--- src/rtl/codec_link_pkg.sv ---
// Shared definitions for the codec_link serial DSP-port link.
package codec_link_pkg;

   localparam int DEF_WORD_W = 16;
   localparam int DEF_DIV_W  = 8;

   typedef enum logic [1:0] {
      IDLE  = 2'd0,
      SYNC  = 2'd1,
      SHIFT = 2'd2
   } tx_state_e;

   typedef enum logic [0:0] {
      RX_IDLE = 1'b0,
      RX_BUSY = 1'b1
   } rx_state_e;

endpackage

--- src/rtl/codec_link_sclk_gen.sv ---
// Bit-clock divider: toggles sclk every (div+1) clk cycles and flags each edge
// with a one-cycle tick aligned to the clk edge that moves sclk.
module sclk_gen
   import codec_link_pkg::*;
#(
   parameter int DIV_W = DEF_DIV_W
) (
   input  logic             clk,
   input  logic             rst,
   input  logic             en,
   input  logic [DIV_W-1:0] div,
   output logic             sclk,
   output logic             rise_tick,
   output logic             fall_tick
);

   logic [DIV_W-1:0] cnt_r;
   logic [DIV_W-1:0] lim_r;
   logic             sclk_r;
   logic             tc_s;

   assign tc_s      = en & (cnt_r == lim_r);
   assign rise_tick = tc_s & ~sclk_r;
   assign fall_tick = tc_s & sclk_r;
   assign sclk      = sclk_r;

   // Half-period counter; the limit is re-sampled only at terminal count (or while idle).
   always_ff @(posedge clk or negedge rst) begin
      if (!rst) begin
         cnt_r  <= '0;
         lim_r  <= '0;
         sclk_r <= 1'b0;
      end else if (!en) begin
         cnt_r  <= '0;
         lim_r  <= div;
         sclk_r <= 1'b0;
      end else if (tc_s) begin
         cnt_r  <= '0;
         lim_r  <= div;
         sclk_r <= ~sclk_r;
      end else begin
         cnt_r  <= cnt_r + DIV_W'(1'b1);
      end
   end

endmodule

--- src/rtl/codec_link.sv ---
// Serial codec link: framed TX shifted on sclk rise from a one-word holding
// register, framed RX sampled on sclk fall.
module codec_link
   import codec_link_pkg::*;
#(
   parameter int WORD_W = DEF_WORD_W,
   parameter int DIV_W  = DEF_DIV_W
) (
   input  logic              clk,
   input  logic              rst,
   input  logic              en,
   input  logic [DIV_W-1:0]  div,
   input  logic [WORD_W-1:0] tx_data,
   input  logic              tx_valid,
   output logic              tx_ready,
   output logic [WORD_W-1:0] rx_data,
   output logic              rx_valid,
   output logic              sclk,
   output logic              sdofs,
   output logic              sdo,
   input  logic              sdifs,
   input  logic              sdi
);

   localparam int CNT_W = (WORD_W > 2) ? $clog2(WORD_W) : 1;
   localparam logic [CNT_W-1:0] LAST_BIT = CNT_W'(WORD_W - 1);
   localparam logic [CNT_W-1:0] ONE_C    = CNT_W'(1'b1);

   logic              rise_tick_s;
   logic              fall_tick_s;

   tx_state_e         tx_state_r, tx_state_s;
   logic [WORD_W-1:0] shreg_r, shreg_s;
   logic [WORD_W-1:0] hold_r, hold_s;
   logic [CNT_W-1:0]  bitcnt_r, bitcnt_s;
   logic              sdofs_r, sdofs_s;
   logic              sdo_r, sdo_s;
   logic              full_r, full_s;
   logic              ready_r;
   logic              load_s;
   logic              accept_s;

   rx_state_e         rx_state_r, rx_state_s;
   logic [WORD_W-1:0] rx_sh_r, rx_sh_s;
   logic [WORD_W-1:0] rx_data_r, rx_data_s;
   logic [CNT_W-1:0]  rx_cnt_r, rx_cnt_s;
   logic              rx_pend_r, rx_pend_s;
   logic              rx_valid_r, rx_valid_s;

   sclk_gen #(.DIV_W(DIV_W)) u_sclk_gen (
      .clk       (clk),
      .rst       (rst),
      .en        (en),
      .div       (div),
      .sclk      (sclk),
      .rise_tick (rise_tick_s),
      .fall_tick (fall_tick_s)
   );

   assign accept_s = tx_valid & ~full_r;
   assign tx_ready = ready_r;
   assign sdofs    = sdofs_r;
   assign sdo      = sdo_r;
   assign rx_data  = rx_data_r;
   assign rx_valid = rx_valid_r;

   // TX frame sequencer: every output move is tied to a rising sclk edge.
   always_comb begin
      tx_state_s = tx_state_r;
      shreg_s    = shreg_r;
      bitcnt_s   = bitcnt_r;
      sdofs_s    = sdofs_r;
      sdo_s      = sdo_r;
      load_s     = 1'b0;
      if (!en) begin
         tx_state_s = IDLE;
         sdofs_s    = 1'b0;
         sdo_s      = 1'b0;
         bitcnt_s   = '0;
      end else if (rise_tick_s) begin
         case (tx_state_r)
            IDLE: begin
               sdo_s = 1'b0;
               if (full_r) begin
                  load_s     = 1'b1;
                  shreg_s    = hold_r;
                  sdofs_s    = 1'b1;
                  tx_state_s = SYNC;
               end else begin
                  sdofs_s    = 1'b0;
               end
            end
            SYNC: begin
               sdofs_s    = 1'b0;
               sdo_s      = shreg_r[WORD_W-1];
               shreg_s    = {shreg_r[WORD_W-2:0], 1'b0};
               bitcnt_s   = LAST_BIT;
               tx_state_s = SHIFT;
            end
            SHIFT: begin
               if (bitcnt_r != '0) begin
                  sdo_s    = shreg_r[WORD_W-1];
                  shreg_s  = {shreg_r[WORD_W-2:0], 1'b0};
                  bitcnt_s = bitcnt_r - ONE_C;
               end else if (full_r) begin
                  // LSB period over and another word waiting: chain the next frame.
                  load_s     = 1'b1;
                  shreg_s    = hold_r;
                  sdofs_s    = 1'b1;
                  sdo_s      = 1'b0;
                  tx_state_s = SYNC;
               end else begin
                  sdo_s      = 1'b0;
                  tx_state_s = IDLE;
               end
            end
            default: begin
               tx_state_s = IDLE;
               sdofs_s    = 1'b0;
               sdo_s      = 1'b0;
            end
         endcase
      end else begin
         load_s = 1'b0;
      end
   end

   // Holding register handshake; contents survive en=0.
   always_comb begin
      hold_s = hold_r;
      full_s = full_r;
      if (accept_s) begin
         hold_s = tx_data;
         full_s = 1'b1;
      end else if (load_s) begin
         full_s = 1'b0;
      end else begin
         full_s = full_r;
      end
   end

   // TX and holding-register state.
   always_ff @(posedge clk or negedge rst) begin
      if (!rst) begin
         tx_state_r <= IDLE;
         shreg_r    <= '0;
         hold_r     <= '0;
         bitcnt_r   <= '0;
         sdofs_r    <= 1'b0;
         sdo_r      <= 1'b0;
         full_r     <= 1'b0;
         ready_r    <= 1'b1;
      end else begin
         tx_state_r <= tx_state_s;
         shreg_r    <= shreg_s;
         hold_r     <= hold_s;
         bitcnt_r   <= bitcnt_s;
         sdofs_r    <= sdofs_s;
         sdo_r      <= sdo_s;
         full_r     <= full_s;
         ready_r    <= ~full_s;
      end
   end

   // RX deframer: sdifs on a falling sclk edge (re)arms, then WORD_W bits shift in.
   always_comb begin
      rx_state_s = rx_state_r;
      rx_sh_s    = rx_sh_r;
      rx_cnt_s   = rx_cnt_r;
      rx_pend_s  = 1'b0;
      rx_data_s  = rx_data_r;
      rx_valid_s = 1'b0;
      if (rx_pend_r) begin
         rx_data_s  = rx_sh_r;
         rx_valid_s = 1'b1;
      end else begin
         rx_data_s  = rx_data_r;
      end
      if (!en) begin
         rx_state_s = RX_IDLE;
         rx_cnt_s   = '0;
      end else if (fall_tick_s) begin
         if (sdifs) begin
            rx_state_s = RX_BUSY;
            rx_cnt_s   = '0;
         end else begin
            case (rx_state_r)
               RX_BUSY: begin
                  rx_sh_s = {rx_sh_r[WORD_W-2:0], sdi};
                  if (rx_cnt_r == LAST_BIT) begin
                     rx_state_s = RX_IDLE;
                     rx_cnt_s   = '0;
                     rx_pend_s  = 1'b1;
                  end else begin
                     rx_cnt_s   = rx_cnt_r + ONE_C;
                  end
               end
               RX_IDLE: begin
                  rx_state_s = RX_IDLE;
               end
               default: begin
                  rx_state_s = RX_IDLE;
                  rx_cnt_s   = '0;
               end
            endcase
         end
      end else begin
         rx_state_s = rx_state_r;
      end
   end

   // RX state and the registered word/strobe outputs.
   always_ff @(posedge clk or negedge rst) begin
      if (!rst) begin
         rx_state_r <= RX_IDLE;
         rx_sh_r    <= '0;
         rx_cnt_r   <= '0;
         rx_pend_r  <= 1'b0;
         rx_data_r  <= '0;
         rx_valid_r <= 1'b0;
      end else begin
         rx_state_r <= rx_state_s;
         rx_sh_r    <= rx_sh_s;
         rx_cnt_r   <= rx_cnt_s;
         rx_pend_r  <= rx_pend_s;
         rx_data_r  <= rx_data_s;
         rx_valid_r <= rx_valid_s;
      end
   end

endmodule
--- config.mk ---
export PLATFORM = asap7
export DESIGN_NAME = codec_link
export DESIGN_NICKNAME = d
export VERILOG_FILES = /design/src/rtl/codec_link_pkg.sv /design/src/rtl/codec_link_sclk_gen.sv /design/src/rtl/codec_link.sv
export SDC_FILE = /design/constraint.sdc
export NUM_CORES = 1
export LEC_CHECK = 0
export BUFFER_PORTS_ARGS = -buffer_cell BUFx2_ASAP7_75t_R
export CAP_MARGIN = 30
export CORE_MARGIN = 1
export CORE_UTILIZATION = 40
export CORNER = BC
export DETAILED_ROUTE_END_ITERATION = 8
export GPL_TIMING_DRIVEN = 0
export PLACE_DENSITY_LB_ADDON = 0.1
export SLEW_MARGIN = 10
export SYNTH_ARGS = -nofsm -noshare
export SYNTH_HDL_FRONTEND = slang
export SYNTH_HIERARCHICAL = 1
export SYNTH_MINIMUM_KEEP_SIZE = 0
export SYNTH_SLANG_ARGS = --single-unit
--- constraint.sdc ---
# times in ps, capacitances in fF
create_clock -name clk -period 760 [get_ports clk]
set_clock_uncertainty 20 [all_clocks]
set_input_delay 152 -clock clk [delete_from_list [all_inputs] [get_ports clk]]
set_output_delay 152 -clock clk [all_outputs]
set_load 5 [all_outputs]
---- Word-level counts from Yosys, hierarchy flattened ----
Cells that the tools add are included.
storage, ports and cells
  bits in registers ....................... 98
cells by class
  add/subtract/negate cells ............... 3
  bitwise operators ....................... 9
  reduce and logical (&&, ||, !) cells .... 9
  eq/ne operators ......................... 13
  mux-type cells .......................... 51
operator list
  kind                                                                number
  16-bit case mux with 3 select lines                                 1
  16-bit 2-to-1 mux                                                   2
  4-bit 2-to-1 mux                                                    8
  8-bit 2-to-1 mux                                                    4
  1-bit 2-to-1 mux                                                    26
  3-bit != test, second input constant                                4
  3-bit AND reduction                                                 4
  8-bit by 1-bit adder with 8-bit output, second input constant       1
  8-bit == test                                                       1
  2-bit 2-to-1 mux                                                    4
  1-bit case mux with 2 select lines                                  4
  4-bit case mux with 2 select lines                                  1
  2-bit by 1-bit != test with 1-bit output, second input constant     3
  3-bit by 1-bit != test with 1-bit output, second input constant     2
  2-bit case mux with 3 select lines                                  1
  1-bit inverter                                                      5
  4-bit by 1-bit adder with 4-bit output, second input constant       1
  1-bit AND                                                           4
  4-bit == test, second input constant                                1
  4-bit AND reduction                                                 1
  4-bit nonzero test                                                  1
  4-bit by 1-bit subtractor with 4-bit output, second input constant  1
  3-bit nonzero test                                                  1
  2-bit by 1-bit == test with 1-bit output, second input constant     1
  3 further kinds                                                     3

---- Longest topological paths before layout ----
Gate-level depths: netlist (run 1).
  depth in word-level cells ............... 8
  mapped depth ............................ 10
  mapped depth without buffers ............ 8

---- Cells and area by module ----
Netlist (run 1), hierarchy kept.
modules (own cells, without submodules)
  module      cells an instance  sequential area each (um^2)  area an instance (um^2)  instances
  codec_link  363                30.705                       56.250                   1
  sclk_gen    84                 6.444                        12.947                   1

---- Least setup slack after synthesis (run 1) ----
Ideal clock, no wire load.
  kind .................................... in2reg
  from .................................... in en
  to ...................................... reg rx_sh_r[10]
  cell stages on the path ................. 8
  data arrival time ....................... 294.0 ps
  buffers on the path ..................... 2
  setup slack ............................. 430.9 ps
  cells stage by stage .................... INVx1 OR4x1 INVx1 AND3x1 BUFx3 NAND2x1 BUFx3 AOI21x1
between the ends
  word-level cells in the longest chain between the ends .. 3
RTL lines
  element                        line                       source
  start, declared                codec_link.sv:11           input logic en,
  1-bit AND                      codec_link_sclk_gen.sv:22  assign tc_s = en & (cnt_r == lim_r);
  1-bit AND                      codec_link_sclk_gen.sv:24  assign fall_tick = tc_s & sclk_r;
  named net fall_tick_s          codec_link.sv:30           logic fall_tick_s;
  4-bit AND reduction (no line)  -
  end signal, assigned           codec_link.sv:223          rx_sh_r <= rx_sh_s;
  end, declared                  codec_link.sv:44           logic [WORD_W-1:0] rx_sh_r, rx_sh_s;
The timed path passes the listed nets, and every way through them passes these cells.
A chain may end at the register's enable or synchronous reset.

---- Worst setup path after layout (run 1) ----
  from .................................... reg u_sclk_gen.cnt_r[0]
  to ...................................... reg rx_sh_r[9]
between the ends
  word-level cells in the longest chain between the ends .. 4
RTL lines
  element                        line                       source
  start, declared                codec_link_sclk_gen.sv:17  logic [DIV_W-1:0] cnt_r;
  start signal, assigned         codec_link_sclk_gen.sv:42  cnt_r <= cnt_r + DIV_W'(1'b1);
  8-bit == test                  codec_link_sclk_gen.sv:22
  1-bit AND                      codec_link_sclk_gen.sv:22
  1-bit AND                      codec_link_sclk_gen.sv:24
  named net fall_tick_s          codec_link.sv:30
  4-bit AND reduction (no line)  -
The timed path passes the listed nets, and every way through them passes these cells.

==> results.txt, run 1 <==
The maximum number of pins on one net before global-route repair came out at 52. The endpoint arrival time on the critical path is ~350 ps. The floorplan row count came out at 48. The maximum VDD drop is 1120 µV.

The sequential-to-total area share from yosys stat came out at 53.7%. The number of nets in the final layout is 636. The mean post-synth cell area came out at around 0.15 µm². The number of antenna cells inserted came out at 0. The HPWL after detailed placement is 865 µm. The floorplan step set the die height to 15.2 µm.

The routed design uses 66 µm of M4 wire. The final period utilization is 43.5%. Synthesis produced a netlist whose cell count is 447. The via count of the first global-routing pass came out at about 4,300. The critical path starts at u_sclk_gen/cnt_r[0]$_DFF_PN0_. The overall routing resource usage came out at 6.76%. The count of buffers added by post-CTS timing repair for setup came out at 0. The final count of negative-setup-slack endpoints came out at 0. At the end of routability-driven placement, the weighted congestion stood at 0.542. The first global-routing pass estimated 2020 µm of wire. Setup repair after global routing left no endpoint under its margin.

After global routing the overflow that remains totals 0. The highest attainable clock frequency is approximately 3000 MHz. The max-slew violation count came out at 0. In this run the deepest clock path goes through 2 buffers. The clock insertion delay at the later pin of the skew report came out at slightly below 50 ps.

Buffers placed on the I/O ports in this run total 50. The count of final hold-check violations is 0. The startpoint identified for the worst register-to-register timing path is u_sclk_gen/cnt_r[0]$_DFF_PN0_. The largest area contributor in the synthesized netlist is DFFASRHQNx1_ASAP7_75t_R.

At the worst endpoint, the required time is 775 ps. The area of the core region is 170 µm². The die is 15.2 µm wide. The amount of wire on M3 after detailed routing is 598 µm. The M2 layer wirelength in the final routing is 493 µm. The leakage power is 0.0443 µW.

The final wirelength is ~1200 µm. The overall power after layout is approximately 390 µW. The post-route netlist has 28.8% of its cells at a drive strength greater than 1. The clock transition at the register clock pins on the worst setup and hold paths after CTS is 20 ps. The number of H-tree branching levels came out at 3.

Leaving out fill and tap cells, the most frequent cells in the layout are DFFASRHQNx1_ASAP7_75t_R (98), TIEHIx1_ASAP7_75t_R (98), BUFx2_ASAP7_75t_R (62). For the pin with the worst max-slew slack, the measured transition is between 60 and 70 ps. The max-cap violation count is 0.

The synthesis-stage register bit count is 98. The final total negative setup slack is 0 ps. In this run the remaining antenna-violating nets after routing total 0. In this run the most critical hold path is launched from shreg_r[5]$_DFFE_PN0P_.

The kind of start point of the critical path is a register. The detailed router finished its first iteration with 110 violations. The signed area change from the synthesized netlist to the final layout came out at 19.4%.

By startpoint and endpoint, the worst setup path is classified as register to register. For flop-to-flop paths, the worst setup slack is around 430 ps. The share of synthesized flip-flops with an asynchronous set or reset came out at 100%. The path class of the tightest hold or removal check is register to register. The headroom to the max-slew limit is 79.8%.

For this run, the leading register cell type out of synthesis is DFFASRHQNx1_ASAP7_75t_R. The maximum fanout count along the critical path is 10. The cell occurring most often along the worst timing path is BUFx3_ASAP7_75t_R. The area share of the largest cell type after synthesis is 53.7%.

The power density normalized to cell area is approximately 4700 mW/mm². The cts-stage hold buffer count is 0. The number of detailed-routing iterations run before antenna repair came out at 2. The number of clock buffers added by TritonCTS is 9.

The highest cell delay on the worst timing path came out at 60 ps. The routed design could run at a clock period as short as 331 ps. The run finished with clean final reports. The slowest stage of the critical path belongs to the cell DFFASRHQNx1_ASAP7_75t_R. The routed layout has 4,413 vias. The average vias per placed instance came out at 6.24. The signal on the critical path passes through XOR2x2, OR4x1, BUFx3, OR4x1, INVx1, AND3x1, BUFx3, NAND2x1, BUFx3, AOI21x1. The remaining design rule violation count came out at 0. The worst setup path is captured at a register. The total clock sinks is 98.

The routed wire length per instance is 1.70 µm. By area the synthesized netlist is led by DFFASRHQNx1_ASAP7_75t_R (54%), OA21x2_ASAP7_75t_R (5.6%), AO21x1_ASAP7_75t_R (5.6%), AND3x1_ASAP7_75t_R (3.9%), NAND2x1_ASAP7_75t_R (3.7%). In this run, post-CTS repair resized a total of 0 instances. The root buffer cell chosen for the clock tree is BUFx4_ASAP7_75t_R. Yosys printed 33 warnings. The number of ports placed on the die boundary is slightly above 50. The count of distinct cell types in the synthesized netlist is 34.

The area enclosed by the die boundary is 230 µm². The initial core utilization is 40.7%. The clock tree from TritonCTS is built. The mapped netlist covers 69.2 µm².
[cell families after synthesis]
logic type	share of synthesized area (%)
compound gates	21.6
simple gates	15.0
flops	53.7
buf+inv	7.31
xor+xnor	2.32
other cells	0.126
[path summary, 6_finish.rpt]
kind,to,cells after the start
worst max-delay path,rx_sh_r[9]$_DFFE_PN0P_,10
worst min-delay path,shreg_r[5]$_DFFE_PN0P_,1
worst max register to register,rx_sh_r[9]$_DFFE_PN0P_,10
worst min register to register,shreg_r[5]$_DFFE_PN0P_,1
max in group asynchronous,rx_sh_r[15]$_DFFE_PN0P_,3
min in group asynchronous,hold_r[5]$_DFFE_PN0P_,1
[critical path, delay by kind of cell, from the launching register on]
family	cells	cell delay (ps)
flip-flops	1	60
AND/OR/NAND/NOR	4	101
AO/OA/AOI/OAI	1	12
XOR/XNOR	1	28
buffers and inverters	4	90
[report_power, final]
part           leakage [µW]  switching, µW  internal, µW
registers            0.0112           13.3           170
clock network       0.00179           65.6          68.2
logic                0.0313           30.2          37.8
[flip-flops by register name (all words and copies together), names as in the netlist]
name and count:
u_sclk_gen/sclk 1, tx_state_r 2, rx_pend_r 1, u_sclk_gen/lim_r 8, tx_ready 1, shreg_r 16, rx_state_r 1, sdofs 1
rx_data 16, u_sclk_gen/cnt_r 8, rx_cnt_r 4, rx_sh_r 16, rx_valid 1, full_r 1, hold_r 16, bitcnt_r 4
sdo 1
[synthesized netlist by cell type, types with 2 or more instances]
cell type	number
NAND2x1_ASAP7_75t_R	29
AOI22x1_ASAP7_75t_R	11
AND2x2_ASAP7_75t_R	7
AND3x1_ASAP7_75t_R	31
BUFx3_ASAP7_75t_R	3
OA21x2_ASAP7_75t_R	38
AND4x1_ASAP7_75t_R	3
OR4x1_ASAP7_75t_R	4
DFFASRHQNx1_ASAP7_75t_R	98
OA211x2_ASAP7_75t_R	11
INVx1_ASAP7_75t_R	56
OR2x2_ASAP7_75t_R	14
AO221x1_ASAP7_75t_R	4
TIEHIx1_ASAP7_75t_R	2
BUFx6f_ASAP7_75t_R	6
BUFx2_ASAP7_75t_R	13
OAI21x1_ASAP7_75t_R	8
XOR2x2_ASAP7_75t_R	10
NOR2x1_ASAP7_75t_R	17
OR3x1_ASAP7_75t_R	7
AO21x1_ASAP7_75t_R	44
AOI21x1_ASAP7_75t_R	17
AO32x1_ASAP7_75t_R	3
[per-layer routing]
layer,track usage (%),part of all wire [%],vias up
M5,2.53,3.3,0
M7,0,0,-
M4,1.83,5.5,35
M3,13.5,50,157
M6,0,0,0
M2,15.3,41,2504
M1,-,-,1717
[final cells by class]
type | count | area, µm²
Tie cell | 98 | 4.29
Multi-Input combinational cell | 265 | 26.9
Tap cell | 96 | 2.80
Timing Repair Buffer | 52 | 4.30
Clock buffer | 14 | 1.97
Fill cell | 929 | 87.4
Inverter | 58 | 2.60
Sequential cell | 98 | 37.1
Buffer | 24 | 2.46
Clock inverter | 2 | 0.160
[stage by stage]
stage          instance area [µm²]  utilization, %  hold WS, ps  cells  setup slack, ps
2_1_floorplan                 73.4               -         17.0    543              431
3_3_place_gp                  79.8            46.9         18.0    689              388
3_5_place_dp                  80.5            47.3         18.3    691              386
4_1_cts                       82.6            48.6         18.4    707              431
5_1_grt                       82.6            48.6         19.3    707              417
6_report                      82.6            48.6         18.5    707              429
(Power assumes the default switching activity.)
==> run 2: changes to the inputs <==
==> constraint.sdc (replaced) <==
# times in ps, capacitances in fF
create_clock -name clk -period 285 [get_ports clk]
set_clock_uncertainty 20 [all_clocks]
set_input_delay 57 -clock clk [delete_from_list [all_inputs] [get_ports clk]]
set_output_delay 57 -clock clk [all_outputs]
set_load 5 [all_outputs]
==> results.txt, run 2 (same netlist as run 1, synthesis figures left out) <==
The pin slew with the least headroom to its limit was 79.4 ps (was 64.7 ps). The maximum number of pins on one net before global-route repair is 39 (was 52). The headroom to the max-slew limit is 75.2% (was 79.8%). The final period utilization came out at 97.3% (was 43.5%). The number of antenna cells inserted came out at 0 (unchanged). The number of H-tree branching levels is 3 (unchanged). The final weighted congestion in routability-driven placement is 0.537 (was 0.542).

The routed wire length per instance came out at 1.61 µm (was 1.70 µm). The global-route wire length before repair came out at 2030 µm (was 2020 µm). The violation count after the first detailed-routing iteration came out at 115 (was 110). The area of the core region is 170 µm² (unchanged).

The number of ports placed on the die boundary is 51 (unchanged). The worst setup slack after layout is 7.56 ps (was 429 ps). The clock transition at the register clock pins on the worst setup and hold paths after CTS came to 21 ps (was 20 ps). The final count of negative-setup-slack endpoints is 0 (unchanged).

The floorplan row count came to 48 (unchanged). The M4 wire length came out at 67 µm (was 66 µm). The clock insertion delay at the later pin of the skew report came to 49 ps (about the same). The number of fill cells in the layout is 919 (was 929). The M2 layer wirelength in the final routing is 468 µm (was 493 µm).

The number of I/O port buffers was 50 (unchanged). The kind of start point of the critical path is a register (unchanged). The remaining global-route overflow is 0 (unchanged). The clock tree from TritonCTS is built (unchanged). The max-slew violation count came out at 0 (unchanged). The type of the tightest min-delay check was primary input to async pin (was register to register).

The category of the worst setup path capture point is a register (unchanged). The number of detailed-routing iterations run before antenna repair came out at 3 (was 2). RSZ-0062 raised after global routing: no (unchanged). The total clock sinks came out at 98 (unchanged).

The via count of the first global-routing pass is 4,415 (was 4,290). Commonest cells after routing, fill and taps aside: DFFASRHQNx1_ASAP7_75t_R (98), TIEHIx1_ASAP7_75t_R (98), BUFx2_ASAP7_75t_R (88) (was DFFASRHQNx1_ASAP7_75t_R (98), TIEHIx1_ASAP7_75t_R (98), BUFx2_ASAP7_75t_R (62)). The time the worst path needs with I/O delays and setup is 277 ps (was 331 ps). The count of final hold-check violations is 0 (unchanged). The final wirelength was 1210 µm (was 1200 µm).

The HPWL after detailed placement came out at 869 µm (was 865 µm). The leakage power is 0.0479 µW (was 0.0443 µW). The endpoint arrival time on the critical path came out at 292 ps (was 346 ps). The amount of wire on M3 after detailed routing is 628 µm (was 598 µm). The final total negative setup slack is 0 ps (unchanged).

The post-placement setup slack came to -18.5 ps (was 386 ps). The average vias per placed instance is 6.13 (was 6.24). The initial core utilization came out at 40.7% (unchanged).

The x dimension of the die came out at 15.2 µm (unchanged). The power density normalized to cell area is 11,900 mW/mm² (was 4660 mW/mm²). The highest attainable clock frequency came out at 3600 MHz (was 3020 MHz). The number of nets still failing antenna checks after routing is 0 (unchanged).

The layout cell share with drive strength beyond 1 came out at 33.7% (was 28.8%). The required arrival time at the worst endpoint is 300 ps (was 775 ps). The end-of-flow core utilization was 50.6% (was 48.6%).

The overall routing resource usage came to 6.76% (about the same). The start-to-end type of the worst setup path is register to register (unchanged). The max-cap violation count came out at 0 (unchanged). The area enclosed by the die boundary came out at 230 µm² (unchanged). The remaining design rule violation count came out at 0 (unchanged). The master cell of the clock root buffer is BUFx4_ASAP7_75t_R (unchanged). The detailed-route via count is 4,588 (was 4,413). The signed area change from the synthesized netlist to the final layout came to 24.4% (was 19.4%).

The maximum fanout count along the critical path came out at 9 (was 10). The maximum VDD drop is 4000 µV (was 1120 µV). The vertical extent of the die came out at 15.2 µm (unchanged). The maximum clock path buffer count came out at 2 (unchanged). The total CTS buffers came out at 9 (unchanged). The number of nets in the final layout came to 677 (was 636). Run status: finished clean (unchanged).
[run 2: changes by cell type in the layout (fill, tap and decap cells not counted), moves of 2 or more]
cell	delta
INVx1_ASAP7_75t_R	-2
BUFx3_ASAP7_75t_R	+11
INVx2_ASAP7_75t_R	+2
BUFx4f_ASAP7_75t_R	+2
BUFx2_ASAP7_75t_R	+26
BUFx6f_ASAP7_75t_R	+3
[run 2: area by class of cell]
class | instances | area [µm²] | area share, %
Tap cell | 96 | 2.80 | 3.25
Tie cell | 98 | 4.29 | 4.98
Sequential cell | 98 | 37.1 | 43.2
Multi-Input combinational cell | 265 | 27.0 | 31.3
Inverter | 58 | 2.62 | 3.05
Buffer | 24 | 2.61 | 3.03
Timing Repair Buffer | 93 | 7.61 | 8.84
Clock buffer | 14 | 1.87 | 2.17
Clock inverter | 2 | 0.175 | 0.203
[run 2: what timing repair did]
item                       4_1_cts  5_1_grt
hold endpoints to repair        50        0
hold buffers                    26        0
setup buffers                    7        6
setup endpoints to repair       40       33
gates cloned                     2        0
pin swaps                        2        2
gates resized for setup          6        1
[run 2: report_power, final]
part | internal (µW) | total (µW) | switching [µW]
Sequential | 454 | 487 | 33.8
Combinational | 111 | 197 | 85.2
Clock | 171 | 344 | 173
[run 2: final timing paths]
check	start	end	slack (ps)	depth (start not counted)
max	u_sclk_gen/cnt_r[6]$_DFF_PN0_	rx_sh_r[9]$_DFFE_PN0P_	8	10
min	rst	u_sclk_gen/cnt_r[2]$_DFF_PN0_	3	2
max reg2reg	u_sclk_gen/cnt_r[6]$_DFF_PN0_	rx_sh_r[9]$_DFFE_PN0P_	8	10
min reg2reg	shreg_r[7]$_DFFE_PN0P_	shreg_r[7]$_DFFE_PN0P_	18	1
max in group asynchronous	rst	tx_ready$_DFF_PN1_	172	3
min in group clk	tx_data[13]	hold_r[13]$_DFFE_PN0P_	8	3
[run 2: per-layer routing]
layer,vias to the layer above,track usage (%),share of wire [%]
M7,-,0,0
M6,0,0,0
M5,0,2.46,3.4
M4,39,1.95,5.6
M3,168,14.1,52
M2,2582,14.6,39
M1,1799,-,-
[run 2: stage by stage]
stage | std cells | hold slack, ps | cell area [µm²] | total power [µW]
after CTS | 742 | 2.99 | 85.5 | 1030
after detailed placement | 691 | 18.4 | 80.6 | 684
after floorplan | 543 | 11.2 | 73.5 | 644
after global placement | 689 | 18.1 | 80.0 | 679
after global routing | 748 | 1.09 | 86.1 | 1060
final | 748 | 3.39 | 86.1 | 1030
[run 2: worst max-delay path, cell delays in order, from the launching register on]
cell                     delay [ps]
DFFASRHQNx1_ASAP7_75t_R          50
XOR2x2_ASAP7_75t_R               22
OR4x1_ASAP7_75t_R                33
BUFx6f_ASAP7_75t_R               17
OR4x1_ASAP7_75t_R                29
INVx2_ASAP7_75t_R                10
AND3x1_ASAP7_75t_R               20
BUFx4f_ASAP7_75t_R               19
NAND2x2_ASAP7_75t_R              12
BUFx6f_ASAP7_75t_R               17
AOI21x1_ASAP7_75t_R               9
==> run 3: changes to the inputs <==
--- a/config.mk
+++ b/config.mk
@@ -10,6 +10,7 @@
 export CORE_MARGIN = 1
 export CORE_UTILIZATION = 40
 export CORNER = BC
+export CTS_BUF_LIST = BUFx16f_ASAP7_75t_R
 export DETAILED_ROUTE_END_ITERATION = 8
 export GPL_TIMING_DRIVEN = 0
 export PLACE_DENSITY_LB_ADDON = 0.1
==> results.txt, run 3 (same netlist as run 1, synthesis figures left out) <==
Run status: finished clean (unchanged). The highest attainable clock frequency is 3600 MHz (about the same). The clock tree from TritonCTS is built (unchanged).

The worst-case reg-to-reg path depth is 10 (unchanged). The origin of the critical flop-to-flop path is u_sclk_gen/cnt_r[6]$_DFF_PN0_ (unchanged). The register-to-register setup slack is 7 ps (was 8 ps). The maximum number of pins on one net before global-route repair came out at 39 (unchanged). The power density normalized to cell area is 13,900 mW/mm² (was 11,900 mW/mm²). The cts-stage hold buffer count came to 0 (was 26). The category of the worst setup path capture point is a register (unchanged). The number of nets in the final layout came to 650 (was 677). The detailed-route via count was 4,455 (was 4,588). The highest cell delay on the worst timing path is 47 ps (was 50 ps). The routed wire length per instance came to 1.66 µm (was 1.61 µm). The start-to-end type of the worst setup path was register to register (unchanged). The remaining global-route overflow came to 0 (unchanged). The count of final hold-check violations came out at 0 (unchanged). The number of ports placed on the die boundary came out at 51 (unchanged). The end of the worst register-to-register path is rx_sh_r[9]$_DFFE_PN0P_ (unchanged).

The critical path's slowest cell is DFFASRHQNx1_ASAP7_75t_R (unchanged). The number of antenna cells inserted came out at 0 (unchanged). The max-slew violation count is 0 (unchanged). The overall routing resource usage is 6.71% (was 6.76%). The layout cell share with drive strength beyond 1 is 30.7% (was 33.7%). The kind of start point of the critical path is a register (unchanged). List of cells traversed by the critical path: XOR2x2, OR4x1, BUFx6f, OR4x1, INVx2, AND3x1, BUFx6f, BUFx4f, AND3x1, AOI21x1 (was XOR2x2, OR4x1, BUFx6f, OR4x1, INVx2, AND3x1, BUFx4f, NAND2x2, BUFx6f, AOI21x1). The total CTS buffers is 9 (unchanged). The launch point of the worst path is u_sclk_gen/cnt_r[6]$_DFF_PN0_ (unchanged).

The HPWL after detailed placement came out at 869 µm (unchanged). The amount of wire on M3 after detailed routing is 619 µm (was 628 µm). The total clock sinks was 98 (unchanged). The area of the core region is 170 µm² (unchanged).

RSZ-0062 raised after global routing: no (unchanged). The max-cap violation count came to 0 (unchanged). The remaining design rule violation count is 0 (unchanged).

The worst setup slack after layout came out at 7.18 ps (was 7.56 ps). The clock insertion delay at the later pin of the skew report came out at 40 ps (was 49 ps). The master cell of the clock root buffer is BUFx16f_ASAP7_75t_R (was BUFx4_ASAP7_75t_R). The global-route wire length before repair came out at 2000 µm (was 2030 µm). The M4 wire length came out at 65 µm (was 67 µm). The end-of-flow core utilization came to 50.2% (was 50.6%). The overall power after layout is 1190 µW (was 1030 µW). The summed area of non-filler cells in the final layout is 85.4 µm² (was 86.1 µm²). The via count of the first global-routing pass came out at 4,332 (was 4,415). The pin slew with the least headroom to its limit came out at 81.4 ps (was 79.4 ps). The floorplan row count came out at 48 (unchanged).

The number of detailed-routing iterations run before antenna repair came out at 3 (unchanged). Commonest cells after routing, fill and taps aside: DFFASRHQNx1_ASAP7_75t_R (98), TIEHIx1_ASAP7_75t_R (98), BUFx2_ASAP7_75t_R (60) (was DFFASRHQNx1_ASAP7_75t_R (98), TIEHIx1_ASAP7_75t_R (98), BUFx2_ASAP7_75t_R (88)). The number of I/O port buffers is 50 (unchanged).

The number of nets still failing antenna checks after routing came out at 0 (unchanged). The final wirelength came out at 1200 µm (was 1210 µm). The violation count after the first detailed-routing iteration is 122 (was 115). The endpoint arrival time on the critical path came out at 289 ps (was 292 ps). The vertical extent of the die came out at 15.2 µm (unchanged).

The multi-input logic area is 27.0 µm² (unchanged). The type of the tightest min-delay check is primary input to async pin (unchanged). The destination of the critical timing path is rx_sh_r[9]$_DFFE_PN0P_ (unchanged). The x dimension of the die came to 15.2 µm (unchanged). The final count of negative-setup-slack endpoints was 0 (unchanged).

The maximum clock path buffer count came out at 2 (unchanged). The final period utilization came out at 97.5% (was 97.3%). The placed cell area is 80.6 µm² (unchanged). The leakage power is 0.0484 µW (was 0.0479 µW). The initial core utilization is 40.7% (unchanged). The area used by sequential logic in the layout came out at 37.1 µm² (unchanged). The final weighted congestion in routability-driven placement is 0.537 (unchanged). The area enclosed by the die boundary came to 230 µm² (unchanged). The M2 layer wirelength in the final routing is 468 µm (unchanged).

The average vias per placed instance is 6.18 (was 6.13). The clock transition at the register clock pins on the worst setup and hold paths after CTS is 9 ps (was 21 ps). The maximum fanout count along the critical path came out at 10 (was 9). The headroom to the max-slew limit is 74.6% (was 75.2%).

The maximum VDD drop came out at 4460 µV (was 4000 µV). The number of fill cells in the layout came out at 902 (was 919). The time the worst path needs with I/O delays and setup came out at 278 ps (was 277 ps). The number of H-tree branching levels came to 3 (unchanged). The signed area change from the synthesized netlist to the final layout is 23.5% (was 24.4%). The final total negative setup slack is 0 ps (unchanged).

The post-placement setup slack is -18.5 ps (unchanged). The required arrival time at the worst endpoint came out at 296 ps (was 300 ps).
run 3: cell types whose count changed in the layout (fill, tap and decap cells not counted), sizes merged:
cell | before | now
BUF | 131 | 99
INV | 60 | 65
run 3: per-stage QoR:
stage	std cells	hold WS, ps
2_1_floorplan	543	11.2
5_1_grt	721	4.18
3_3_place_gp	689	18.1
6_report	721	5.64
4_1_cts	715	5.99
3_5_place_dp	691	18.4
run 3: timing repair:
item                       CTS  global route
gates cloned                 1             0
resized for setup            7             0
setup buffers                7             6
setup endpoints to repair   37            37
pin swaps                    2             3
run 3: where the power goes:
part / internal (µW) / total, µW / switching (µW)
sequential: 458 / 492 / 34.0
clock: 296 / 504 / 208
combinational: 105 / 188 / 83.3
total: 859 / 1190 / 326
run 3: worst min-delay path by stage:
stage                                    endpoint  slack (ps)  cells after the start
finish              u_sclk_gen/cnt_r[2]$_DFF_PN0_           6                      1
CTS                 u_sclk_gen/cnt_r[2]$_DFF_PN0_           6                      1
floorplan                      tx_ready$_DFF_PN1_          11                      0
global placement           shreg_r[4]$_DFFE_PN0P_          18                      1
detailed placement         shreg_r[7]$_DFFE_PN0P_          18                      1
global route        u_sclk_gen/cnt_r[2]$_DFF_PN0_           4                      1
run 3: worst max-delay path, delay by kind of cell (launching register included):
family,cells,cell delay [ps]
flip-flops,1,47
AO/OA/AOI/OAI,1,7
buffers and inverters,4,66
XOR/XNOR,1,22
AND/OR/NAND/NOR,4,105
run 3: metal layers:
metal	vias to the layer above	GRT usage (%)	part of all wire, %
M1	1745	-	-
M2	2527	14.7	39
M3	146	13.6	52
M4	37	1.97	5.4
M5	0	2.66	3.7
M6	0	0	0
M7	-	0	0
run 3: cell type report:
class	instances	share of cell area [%]
Sequential cell	98	43.5
Multi-Input combinational cell	265	31.6
Timing Repair Buffer	66	6.60
Tie cell	98	5.02
Clock buffer	9	3.38
Tap cell	96	3.28
Buffer	24	3.09
Inverter	58	3.07
Clock inverter	7	0.529
